[config.mk]
export PLATFORM = ihp-sg13g2
export DESIGN_NAME = tpu_operand_skew_feeder
export DESIGN_NICKNAME = d
export VERILOG_FILES = /design/src/rtl/tpu_operand_skew_feeder.sv
export SDC_FILE = /design/constraint.sdc
export NUM_CORES = 1
export LEC_CHECK = 0
export CAP_MARGIN = 10
export CORE_MARGIN = 20
export CORE_UTILIZATION = 40
export CTS_CLUSTER_DIAMETER = 40
export DETAILED_ROUTE_END_ITERATION = 6
export DONT_BUFFER_PORTS = 1
export HOLD_SLACK_MARGIN = 0.15
export RECOVER_POWER = 100
export SYNTH_ARGS = -nofsm -noshare
export SYNTH_HDL_FRONTEND = slang
export SYNTH_SLANG_ARGS = --single-unit
[constraint.sdc]
create_clock -name clk -period 7.8 [get_ports clk]
set_clock_uncertainty 0.05 [all_clocks]
set_input_delay 0 -clock clk [delete_from_list [all_inputs] [get_ports clk]]
set_output_delay 0 -clock clk [all_outputs]
set_load 0.01 [all_outputs]
[src/rtl/tpu_operand_skew_feeder.sv]
// tpu_operand_skew_feeder
// Buffers LANES-wide operand vectors in a small FIFO and replays them into the
// systolic array with a diagonal skew (lane k lags lane 0 by k cycles).
// Each tile is closed by LANES-1 drain cycles and a tile_done pulse that
// lines up with the last vector leaving the highest lane.
// Optional build macro: FEEDER_PARITY_EN adds per-lane even parity on FIFO
// entries and a sticky parity_err output.
//
// state      | meaning
// -----------+-----------------------------------------------------------
// ST_IDLE    | no tile in progress; waits for the FIFO to hold a vector
// ST_STREAM  | pops one vector per cycle, bubbles when the FIFO runs dry
// ST_FLUSH   | tile's last vector popped; feeds bubbles until skew drains
module tpu_operand_skew_feeder #(
   parameter int DATA_WIDTH = 18,
   parameter int LANES      = 4,
   parameter int FIFO_DEPTH = 8
) (
   input  logic                        clk,
   input  logic                        reset,
   input  logic                        in_valid,
   output logic                        in_ready,
   input  logic [LANES*DATA_WIDTH-1:0] in_data,
   input  logic                        in_last,
   output logic [LANES*DATA_WIDTH-1:0] out_data,
   output logic [LANES-1:0]            out_valid,
   output logic                        busy,
   output logic                        tile_done
`ifdef FEEDER_PARITY_EN
   ,
   output logic                        parity_err
`endif
);

   localparam int VEC_W   = LANES * DATA_WIDTH;
   localparam int ENTRY_W = VEC_W + 1;
   localparam int AW      = $clog2(FIFO_DEPTH);
   localparam int PW      = AW + 1;
   localparam int CNT_W   = $clog2(LANES);

   localparam logic [PW-1:0]    PTR_INC    = PW'(1);
   localparam logic [CNT_W-1:0] DRAIN_LOAD = CNT_W'(LANES - 1);
   localparam logic [CNT_W-1:0] CNT_DEC    = CNT_W'(1);

   localparam logic [1:0] ST_IDLE   = 2'd0;
   localparam logic [1:0] ST_STREAM = 2'd1;
   localparam logic [1:0] ST_FLUSH  = 2'd2;

   // FIFO storage and pointers (AW index bits plus one wrap bit)
   logic [ENTRY_W-1:0] fifo_mem [FIFO_DEPTH];
   logic [PW-1:0]      wr_ptr;
   logic [PW-1:0]      rd_ptr;
   logic               fifo_full;
   logic               fifo_empty;
   logic               push;
   logic               pop;
   logic [ENTRY_W-1:0] head_entry;
   logic [VEC_W-1:0]   head_data;
   logic               head_last;

   // sequencing
   logic [1:0]         state;
   logic [CNT_W-1:0]   drain_cnt;

   // vector entering the skew network this cycle
   logic [VEC_W-1:0]   stage0_data;
   logic               stage0_valid;

   assign fifo_empty = (wr_ptr == rd_ptr);
   assign fifo_full  = (wr_ptr[AW] != rd_ptr[AW]) &&
                       (wr_ptr[AW-1:0] == rd_ptr[AW-1:0]);

   // Ready is a pure function of the pointers: a pop in the same cycle does
   // not open a slot when full, which keeps in_ready off any combinational
   // path from the FSM.
   assign in_ready = !fifo_full;
   assign push     = in_valid && !fifo_full;
   assign pop      = (state == ST_STREAM) && !fifo_empty;

   assign head_entry = fifo_mem[rd_ptr[AW-1:0]];
   assign head_last  = head_entry[VEC_W];
   assign head_data  = head_entry[VEC_W-1:0];

   // FIFO write port; contents need no reset since the pointers define validity
   always_ff @(posedge clk) begin
      if (push) begin
         fifo_mem[wr_ptr[AW-1:0]] <= {in_last, in_data};
      end
   end

   // FIFO pointer update
   always_ff @(posedge clk or posedge reset) begin
      if (reset) begin
         wr_ptr <= '0;
         rd_ptr <= '0;
      end else begin
         if (push) begin
            wr_ptr <= wr_ptr + PTR_INC;
         end
         if (pop) begin
            rd_ptr <= rd_ptr + PTR_INC;
         end
      end
   end

   // Tile sequencer: start on a non-empty FIFO, stream until last, then drain
   always_ff @(posedge clk or posedge reset) begin
      if (reset) begin
         state     <= ST_IDLE;
         drain_cnt <= '0;
      end else begin
         case (state)
            ST_IDLE: begin
               if (!fifo_empty) begin
                  state <= ST_STREAM;
               end
            end
            ST_STREAM: begin
               if (pop && head_last) begin
                  state     <= ST_FLUSH;
                  drain_cnt <= DRAIN_LOAD;
               end
            end
            ST_FLUSH: begin
               if (drain_cnt == '0) begin
                  state <= ST_IDLE;
               end else begin
                  drain_cnt <= drain_cnt - CNT_DEC;
               end
            end
            default: begin
               state     <= ST_IDLE;
               drain_cnt <= '0;
            end
         endcase
      end
   end

   // Stage-0 vector: popped entry, or an all-zero bubble
   always_comb begin
      stage0_data  = '0;
      stage0_valid = 1'b0;
      if (pop) begin
         stage0_data  = head_data;
         stage0_valid = 1'b1;
      end
   end

   // Skew network: lane k is a k+1 deep register chain carrying data and valid
   // together, so bubbles travel exactly like data.
   for (genvar k = 0; k < LANES; k++) begin : g_lane
      logic [DATA_WIDTH-1:0] dly_data [0:k];
      logic                  dly_vld  [0:k];

      // Shift lane k's chain by one stage per cycle
      always_ff @(posedge clk or posedge reset) begin
         if (reset) begin
            for (int i = 0; i <= k; i++) begin
               dly_data[i] <= '0;
               dly_vld[i]  <= 1'b0;
            end
         end else begin
            dly_data[0] <= stage0_data[k*DATA_WIDTH +: DATA_WIDTH];
            dly_vld[0]  <= stage0_valid;
            for (int i = 1; i <= k; i++) begin
               dly_data[i] <= dly_data[i-1];
               dly_vld[i]  <= dly_vld[i-1];
            end
         end
      end

      assign out_data[k*DATA_WIDTH +: DATA_WIDTH] = dly_data[k];
      assign out_valid[k]                         = dly_vld[k];
   end

   assign busy = (state != ST_IDLE);

   // The drain count was loaded with LANES-1 when the last vector left the
   // FIFO, so reaching zero coincides with that vector on the top lane.
   assign tile_done = (state == ST_FLUSH) && (drain_cnt == '0);

`ifdef FEEDER_PARITY_EN
   logic [LANES-1:0] par_mem [FIFO_DEPTH];
   logic [LANES-1:0] push_par;
   logic [LANES-1:0] head_par_calc;

   function automatic logic [LANES-1:0] lane_parity(input logic [VEC_W-1:0] vec);
      logic [LANES-1:0] p;
      p = '0;
      for (int k = 0; k < LANES; k++) begin
         p[k] = ^vec[k*DATA_WIDTH +: DATA_WIDTH];
      end
      return p;
   endfunction

   // Even parity per lane, generated on the write side and checked on the read side
   always_comb begin
      push_par      = lane_parity(in_data);
      head_par_calc = lane_parity(head_data);
   end

   // Parity sideband written alongside the FIFO entry
   always_ff @(posedge clk) begin
      if (push) begin
         par_mem[wr_ptr[AW-1:0]] <= push_par;
      end
   end

   // Sticky error flag; data is still forwarded untouched
   always_ff @(posedge clk or posedge reset) begin
      if (reset) begin
         parity_err <= 1'b0;
      end else if (pop && (head_par_calc != par_mem[rd_ptr[AW-1:0]])) begin
         parity_err <= 1'b1;
      end
   end
`endif

endmodule

# Word level (Yosys, flattened, before mapping)

Memory sizes are Yosys's and may differ from the RTL's.
Index checks and enable logic that the tools add are counted.

Add/sub/neg operators: 3
Reductions and logical operators: 12
Bitwise logic cells: 1
Eq/ne operators: 9
Mux-type cells: 11

Operators with widths:

| cell                                                   | number |
|---|---|
| two-way mux 72 bit                                     | 1 |
| one-hot mux 2 bit (3 select lines)                     | 2 |
| two-way mux 2 bit                                      | 5 |
| adder 4 x 1 -> 4 bit (second input constant)           | 2 |
| inequality test 2 bit (second input constant)          | 3 |
| AND reduction 3 bit                                    | 2 |
| logical AND 1 bit                                      | 5 |
| == test 4 bit                                          | 1 |
| logical NOT 2 bit                                      | 2 |
| == test 3 bit                                          | 1 |
| two-way mux 1 bit                                      | 3 |
| == test 2 x 1 -> 1 bit (second input constant)         | 1 |
| == test 2 bit (second input constant)                  | 1 |
| logical NOT 1 bit                                      | 2 |
| inequality test 2 x 1 -> 1 bit (second input constant) | 1 |
| nonzero test 2 bit                                     | 1 |
| subtractor 2 x 1 -> 2 bit (second input constant)      | 1 |
| inequality test 1 bit                                  | 1 |
| NOT 1 bit                                              | 1 |

Output and inout bits: 79
Memories kept: 1
Word-level logic and storage cells: 55
RAM bits: 584
Bits of input ports: 76
Register bits: 196

Memories:

| name     | words | width | rd ports | clocked after Yosys merged registers in | write ports | RTL line | text |
|---|---|---|---|---|---|---|---|
| fifo_mem | 8     | 73    | 1        | 0                                       | 1           | 50       | `logic [ENTRY_W-1:0] fifo_mem [FIFO_DEPTH];` |

# Longest topological paths before layout

Gate-level depths: netlist (run 1).

Depth in word-level cells: 6
Gate-level depth with buffers: 10
Mapped depth without buffers: 4

# Least setup slack after synthesis (run 1)

OpenSTA, ideal clock, no wires.

Path type: flip-flop to flip-flop
From: reg rd_ptr[2]
To: mem fifo_mem[3][12] in the netlist's numbering
Arrival time: 1.113 ns
Cell stages (with the launch flop): 11
Setup time: 0.122 ns
Buffers on the path: 6
Clock period less this slack: 1.285 ns
Data required time: 7.628 ns
Setup slack: 6.515 ns
Path through: dfrbpq_1 > buf_8 > xnor2_1 > nand4_1 > buf_4 > buf_16 > nand4_1 > buf_4 > buf_16 > buf_16 > mux2_1

Cells in the longest elaborated chain, start to end: 6

RTL lines:

| what                                    | RTL line | text |
|---|---|---|
| start: declaration                      | 52       | `logic [PW-1:0] rd_ptr;` |
| start signal: assignment                | 101      | `rd_ptr <= rd_ptr + PTR_INC;` |
| == test 3 bit                           | 71       | `(wr_ptr[AW-1:0] == rd_ptr[AW-1:0]);` |
| logical AND 1 bit                       | 70       | `assign fifo_full = (wr_ptr[AW] != rd_ptr[AW]) &&` |
| logical NOT 1 bit                       | --       |  |
| via in_ready                            | 22       | `output logic in_ready,` |
| logical AND 1 bit                       | 77       | `assign push = in_valid && !fifo_full;` |
| two-way mux 1 bit                       | 86       | `if (push) begin` |
| two-way mux 1 bit (not written as such) | 87       | `fifo_mem[wr_ptr[AW-1:0]] <= {in_last, in_data};` |
| end: declaration                        | 50       |  |

The timed path passes the listed nets, and every way through them passes these cells.

# Worst setup path after layout (run 1)

From: reg rd_ptr[0]
To: reg g_lane[2].dly_data[46] in the netlist's numbering

Cells in the longest elaborated chain, start to end: 4
Elaborated cells between the ends (all ways): 5
Classes of those cells: eq/ne (1); mux (1); reduce/logical (2); memory (1)

RTL lines:

| what                                                             | RTL line | text |
|---|---|---|
| branches (longest 3 deep; another with memory read (8 x 73 bit)) | --       |  |
| two-way mux 72 bit (*)                                           | 143      | `if (pop) begin` |
| via stage0_data[46]                                              | 66       | `logic [VEC_W-1:0] stage0_data;` |
| end signal: indexed assignment                                   | 166      | `dly_data[i] <= dly_data[i-1];` |
| end: declaration                                                 | 152      | `logic [DATA_WIDTH-1:0] dly_data [0:k];` |

Mark *: on every way through the listed nets, which the timed path passes.
A chain may end at the register's enable or synchronous reset.

==> impl_metrics.tcl, run 1 <==
set metrics [dict create \
    pin_count 155 \
    place_hpwl_mm 72.03 \
    hold_end "out_data[38]$_DFF_PP0_" \
    htreeDepth 5 \
    numCtsBuffers 194 \
    yosysWarnings 1 \
    r2r-start "rd_ptr[0]$_DFFE_PP0P_" \
    cts_resized 0 \
    syn_area_mm2 0.06108 \
    syn_to_final_growth_pct 26.92 \
    gp_congestion 0.4795 \
    r2r-end "g_lane[2].dly_data[46]$_DFF_PP0_" \
    via_per_inst 5.724 \
    min_path_cells 0 \
    period_share_pct 42.25 \
    cts_tree "built" \
    violations "max-fanout violations" \
    crit_type "reg -> reg" \
    rrSetupSlack_ps 4500 \
    drive_gt1_share_pct 8.942 \
    grt_antenna_before_repair 3 \
    power.leakage_nw 5296 \
    cpMaxStageDelayCell "buf_1" \
    arrival_ps 3520 \
    ys_ff_latch 780 \
    worstMarginPinSlew_ps 742.7 \
    grt_overflow 0 \
    synthTopCellsByArea "dfrbpq_1, mux2_1, mux4_1" \
    cts.clk_slew.worst_paths_ps 20 \
    drt_pass1_iterations 4 \
    rsz0062_at_grt "false" \
    grt_usage_pct 7.175 \
    setup_viol 0 \
    r2r_cells 11 \
    layout.area.seq_mm2 0.03821 \
    finalCriticalPeriod_ps 3296 \
    rows 102 \
    clock_latency_ps 400 \
    maxCapViolCount 0 \
    grt_pass1_wl_mm 157.2 \
    drv_fanout 1 \
    yosysSeqAreaShare_pct 62.56 \
    antenna_left 0 \
    fp.coreArea_mm2 0.1505 \
    clock_sinks 780 \
    worstPathCellList "buf_1 > buf_1 > buf_1 > buf_1 > buf_1 > buf_1 > buf_1 > mux4_1 > nor2b_1 > a21oi_1 > nor2_1" \
    drtIter0Drc 632 \
    fmax_mhz 303.4 \
    root_buffer "buf_16" \
    worst_setup_path_start_kind "flip-flop" \
    wl_mm 102.8 \
    yosysMostFrequentCell "dfrbpq_1" \
    wl_per_cell_um 32.94 \
    finalSetupTns_ps 0 \
    io_buffers 0 \
    synth.top_cell.area_share_pct 62.56 \
    num_tap_cells 0 \
    finalCoreUtilization_pct 51.52 \
    dieArea_mm2 0.1856 \
    die_x_um 430.8 \
    crit_path_end_kind "flip-flop" \
    ys_types 25 \
    crit_required_ps 8020 \
    grt_max_degree 17 \
    crit_top_cell "buf_1" \
    multi_input_area_mm2 0.01858 \
    p_total_mw 18.29 \
    finalHoldViolCount 0 \
    min_path_type "reg -> reg" \
    max_stage_delay_ps 410 \
    powerDensity_mw_per_mm2 235.9 \
    avgSynthCellArea_um2 29.75 \
    synth_cells 2053 \
    start_util_pct 40.59 \
    slew-limit-headroom_pct 70.38 \
    vias 17870 \
    finalMaxSlewViolations 0 \
    drc_errors 0 \
    synth_common_cells "dfrbpq_1, mux2_1, buf_1" \
    max-vdd-ir-drop_mv 6.297 \
    yosys_most_used_dff "dfrbpq_1" \
    nFillCells 7565 \
    outcome "finished, violations left" \
    cp_max_fo 8 \
    clock_tree.buffer_depth 4 \
    first_global_vias 20420 \
    dieHeight_um 430.8 \
    synth_top_cell_by_area "dfrbpq_1" \
    worstHoldStart "g_lane[2].dly_data[20]$_DFF_PP0_" \
    final_nets 3088 \
]
-- what timing repair did --
| item | CTS | global route |
|---|---|---|
| setup buffers | 0 | 0 |
| hold buffers | 250 | 2 |
| hold endpoints to repair | 674 | 2 |
-- cells in the final DEF, fill, tap and decap left out, types with 2 or more instances in the layout --
cell type	instances
o21ai_1	3
inv_1	29
dlygate4sd3_1	252
xnor2_1	11
tiehi	584
mux4_1	146
mux2_1	585
inv_2	24
and3_1	3
nand4_1	9
inv_4	9
a21oi_1	74
buf_16	217
buf_1	198
nand2b_1	2
dfrbpq_1	780
xor2_1	2
nand2_1	2
nor2b_1	80
nand3_1	3
buf_8	28
nor2_1	73
or2_1	2
-- routing by layer --
layer | vias up | share of wire, % | wire length [um] | GRT usage (%)
Metal1 | 9500 | - | - | -
Metal2 | 8244 | 55 | 56870 | 17.51
Metal3 | 119 | 44 | 45040 | 11.64
Metal4 | 2 | 0.87 | 895 | 0.1033
Metal5 | - | 0.013 | 13 | 0
-- sequential cells by signal (all words and copies together) (netlist names) --
| signal | count |
|---|---|
| out_valid | 2 |
| wr_ptr | 4 |
| g_lane.dly_data | 126 |
| state | 2 |
| drain_cnt | 2 |
| fifo_mem | 584 |
| rd_ptr | 4 |
| out_data | 54 |
| g_lane.dly_vld | 2 |
-- area by class of cell --
class,count,share of cell area (%)
sequential,780,49.29
multi-input combinational,999,23.97
clock buffer,245,13.55
timing repair buffer,450,7.162
tie,584,5.467
clock inverter,59,0.5336
inverter,3,0.02106
antenna,1,0.007021
-- where the power goes --
part,internal (mW),total (mW),switching (mW)
Clock,4.33,5.94,1.60
Sequential,7.89,8.52,0.631
Combinational,2.45,3.83,1.37
Total,14.7,18.3,3.61
-- cells by family after synthesis --
logic type / share of synthesized area [%]
xor gates and xnor gates: 0.3089
AOI/OAI and AO/OA: 1.144
muxes: 26.49
other: 0.01188
and+or+nand+nor: 2.483
DFF: 62.56
buffers and inverters: 7.005
-- critical path, delay by kind of cell, from the launching register on --
kind            cells  cell delay (ps)
buf+inv             7             2290
simple gates        2              130
mux                 1              320
flops               1              280
compound gates      1               90
-- how the worst max path moves through the flow --
| stage | from | endpoint | slack [ps] | cells past startpoint |
|---|---|---|---|---|
| after detailed placement | rd_ptr[0]$_DFFE_PP0P_ | g_lane[2].dly_data[46]$_DFF_PP0_ | 4450 | 11 |
| after CTS | rd_ptr[0]$_DFFE_PP0P_ | g_lane[2].dly_data[48]$_DFF_PP0_ | 4450 | 11 |
| after global routing | rd_ptr[0]$_DFFE_PP0P_ | g_lane[2].dly_data[52]$_DFF_PP0_ | 4230 | 11 |
| after global placement | rd_ptr[0]$_DFFE_PP0P_ | g_lane[2].dly_data[52]$_DFF_PP0_ | 4440 | 11 |
| final | rd_ptr[0]$_DFFE_PP0P_ | g_lane[2].dly_data[46]$_DFF_PP0_ | 4500 | 11 |
| after floorplan | reset | drain_cnt[0]$_DFFE_PP0P_ | 4220 | 1 |
-- stage by stage --
step | instance area, um^2 | hold WS [ps] | setup WS (ps) | instances
floorplan | 65310 | 117.3 | 4218 | 2636
global placement | 62480 | 84.17 | 4441 | 2564
detailed placement | 62480 | 83.63 | 4448 | 2564
CTS | 77480 | 150.0 | 4446 | 3118
global route | 77520 | 152.5 | 4233 | 3121
finish | 77520 | 140.8 | 4504 | 3121
Power figures use the tool's default switching activity.
==> inputs of run 2 (changes only) <==
--- a/config.mk
+++ b/config.mk
@@ -5,6 +5,7 @@
 export SDC_FILE = /design/constraint.sdc
 export NUM_CORES = 1
 export LEC_CHECK = 0
+export ABC_AREA = 1
 export CAP_MARGIN = 10
 export CORE_MARGIN = 20
 export CORE_UTILIZATION = 40
==> constraint.sdc (replaced) <==
create_clock -name clk -period 2.8 [get_ports clk]
set_clock_uncertainty 0.05 [all_clocks]
set_input_delay 0 -clock clk [delete_from_list [all_inputs] [get_ports clk]]
set_output_delay 0 -clock clk [all_outputs]
set_load 0.01 [all_outputs]
==> run 2 against run 1 <==
  * Clock power grew to 2.8 times the previous value
  * Hold slack gained 5.5 ps
  * The flow still finishes with violations (max-fanout violations)
  * Routed wire length grew 26%
  * Non-clock buffer count grew 289
  * Total power grew to 2.7 times the previous value
  * Largest cell class unchanged
  * Critical endpoint is now fifo_mem[1][50]$_DFFE_PP_
  * Register-to-register slack lost 4100 ps
  * Core utilization grew 0.25 points
  * Fmax grew 38%
  * Flip-flop and latch count is the same
  * Sequential power grew to 2.7 times the previous value
  * Sequential share of layout area shrank 2.7 points
==> impl_metrics.tcl, run 2 <==
set metrics [dict create \
    yosys_most_used_dff "dfrbpq_1" \
    finalCriticalPeriod_ps 2381 \
    dieHeight_um 439.9 \
    period_share_pct 85.02 \
    clock_tree.buffer_depth 4 \
    grt_max_degree 17 \
    maxCapViolCount 0 \
    max-vdd-ir-drop_mv 24.46 \
    drive_gt1_share_pct 8.349 \
    synth-simple-area-share_pct 22.39 \
    power.leakage_nw 5424 \
    route.metal4.wl_mm 3.303 \
    yosysSeqAreaShare_pct 59.75 \
    wl_mm 129.7 \
    ys_ff_latch 780 \
    layout_common_cells "dfrbpq_1, nand2_1, tiehi" \
    cp_max_fo 8 \
    outcome "finished, violations left" \
    drtIter0Drc 1543 \
    finalHoldViolCount 0 \
    start_util_pct 40.35 \
    syn_area_mm2 0.06395 \
    numCtsBuffers 193 \
    synth.top_cell.area_share_pct 59.75 \
    yosysWarnings 1 \
    cts.clk_slew.worst_paths_ps 20 \
    synth_common_cells "dfrbpq_1, nand2_1, o21ai_1" \
    dp.cells 4156 \
    dp_slack_ps 530.8 \
    final_area_mm2 0.08206 \
    dieArea_mm2 0.1935 \
    die_x_um 439.9 \
    syn_to_final_growth_pct 28.31 \
    synthXorXnorAreaFrac_pct 0.2043 \
    fin_ws_ps 419.5 \
    fin_cells 4767 \
    synth_cells 3463 \
    slew-limit-headroom_pct 80.05 \
    mostFrequentLayoutCell "dfrbpq_1" \
    clock_sinks 780 \
    violations "max-fanout violations" \
    drt_pass1_iterations 5 \
    rsz0062_at_grt "false" \
    setup_viol 0 \
    largest_reg_flops 584 \
    drc_errors 0 \
    yosysMostFrequentCell "dfrbpq_1" \
    htreeDepth 5 \
    placed_area_mm2 0.06641 \
    final_nets 4727 \
    diodes 0 \
    vias 27230 \
    rows 105 \
    crit_type "reg -> reg" \
    synthTopCellsByArea "dfrbpq_1, nand2_1, o21ai_1" \
    powerDensity_mw_per_mm2 602.0 \
    synth_top_cell_by_area "dfrbpq_1" \
    grt_usage_pct 8.582 \
    num_tap_cells 0 \
    antenna_left 0 \
    crit_required_ps 3020 \
    wl_per_cell_um 27.20 \
    synth_comb_area_leader "simple AND/OR/NAND/NOR gates" \
    drv_fanout 1 \
    cts_tree "built" \
    arrival_ps 2600 \
    dr_wl_metal3_mm 56.46 \
    synth_mux_area_share_pct 0 \
    first_global_vias 28170 \
    via_per_inst 5.711 \
    clock_latency_ps 410 \
    avgSynthCellArea_um2 18.47 \
    place_hpwl_mm 91.78 \
    worstMarginPinSlew_ps 500.2 \
    finalSetupTns_ps 0 \
    pin_count 155 \
    grt_overflow 0 \
    wl_metal2_mm 69.90 \
    io_buffers 0 \
    gp_congestion 0.4922 \
    min_path_type "reg -> reg" \
    worst_setup_path_start_kind "flip-flop" \
    grt_antenna_before_repair 1 \
    synth_compound_area_share_pct 8.947 \
    crit_path_end_kind "flip-flop" \
    ys_types 29 \
    fmax_mhz 420.1 \
    root_buffer "buf_16" \
    fp.coreArea_mm2 0.1585 \
    grt_pass1_wl_mm 199.5 \
    finalMaxSlewViolations 0 \
]
[run 2: changes by cell type in the layout (fill, tap and decap cells not counted), sizes merged, moves of 238 or more]
| cell | before | now |
|---|---|---|
| nand2 | 2 | 832 |
| mux2 | 585 | 0 |
| o21ai | 3 | 452 |
| nand3 | 3 | 283 |
| nand2b | 2 | 280 |
| buf | 443 | 681 |
[run 2: cell families (layout without fill, tap and decap cells)]
logic type,after synthesis,after routing
and+or+nand+nor,1638,1638
xor gates and xnor gates,9,9
AOI/OAI and AO/OA,613,613
buffers and inverters,422,1143
other,1,584
DFF,780,780
[run 2: path summary, 6_finish.rpt]
kind	start	endpoint	cells past startpoint	slack, ps
min in group asynchronous	reset	out_data[59]$_DFF_PP0_	2	340
worst max-delay path	wr_ptr[0]$_DFFE_PP0P_	fifo_mem[1][50]$_DFFE_PP_	9	420
worst min-delay path	g_lane[3].dly_data[59]$_DFF_PP0_	g_lane[3].dly_data[41]$_DFF_PP0_	0	150
worst min register to register	g_lane[3].dly_data[59]$_DFF_PP0_	g_lane[3].dly_data[41]$_DFF_PP0_	0	150
max in group asynchronous	reset	g_lane[0].dly_data[10]$_DFF_PP0_	6	1250
worst max register to register	wr_ptr[0]$_DFFE_PP0P_	fifo_mem[1][50]$_DFFE_PP_	9	420
[run 2: final cells by class]
type | count | area (um^2)
timing repair buffer | 739 | 8089
multi-input combinational | 2260 | 20080
clock inverter | 69 | 499.0
tie | 584 | 4238
fill | 8596 | 76450
clock buffer | 242 | 10430
inverter | 93 | 508.0
sequential | 780 | 38210
[run 2: report_power, final]
part           internal (mW)  switching [mW]
Clock                   12.0            4.53
Combinational           4.00            6.10
Sequential              21.2            1.50
Total                   37.3            12.1
[run 2: stage by stage]
stage	utilization, %	total power [mW]	hold WS, ps
detailed placement	41.90	32.31	67.47
floorplan	-	30.09	61.67
finish	51.77	49.40	146.3
CTS	51.89	49.50	150.3
global route	51.77	51.52	153.7
global placement	41.90	32.09	67.33
[run 2: worst max-delay path: stages, from the launching register on]
cell and delay [ps]:
dfrbpq_1 240, buf_1 300, inv_1 220, buf_1 230
nor3_1 120, nand2_1 360, buf_1 250, buf_1 200
buf_1 170, o21ai_1 100
[run 2: layer usage]
metal	global-route usage [%]	up-vias	part of all wire, %
Metal1	-	14160	-
Metal2	21.32	12580	54
Metal3	13.60	484	44
Metal4	0.1544	0	2.5
Metal5	0	-	0
[run 2: timing repair]
item                      4_1_cts  5_1_grt
hold endpoints to repair      720        0
setup buffers                   0        0
gates resized for setup         0        0
hold buffers                  300        0
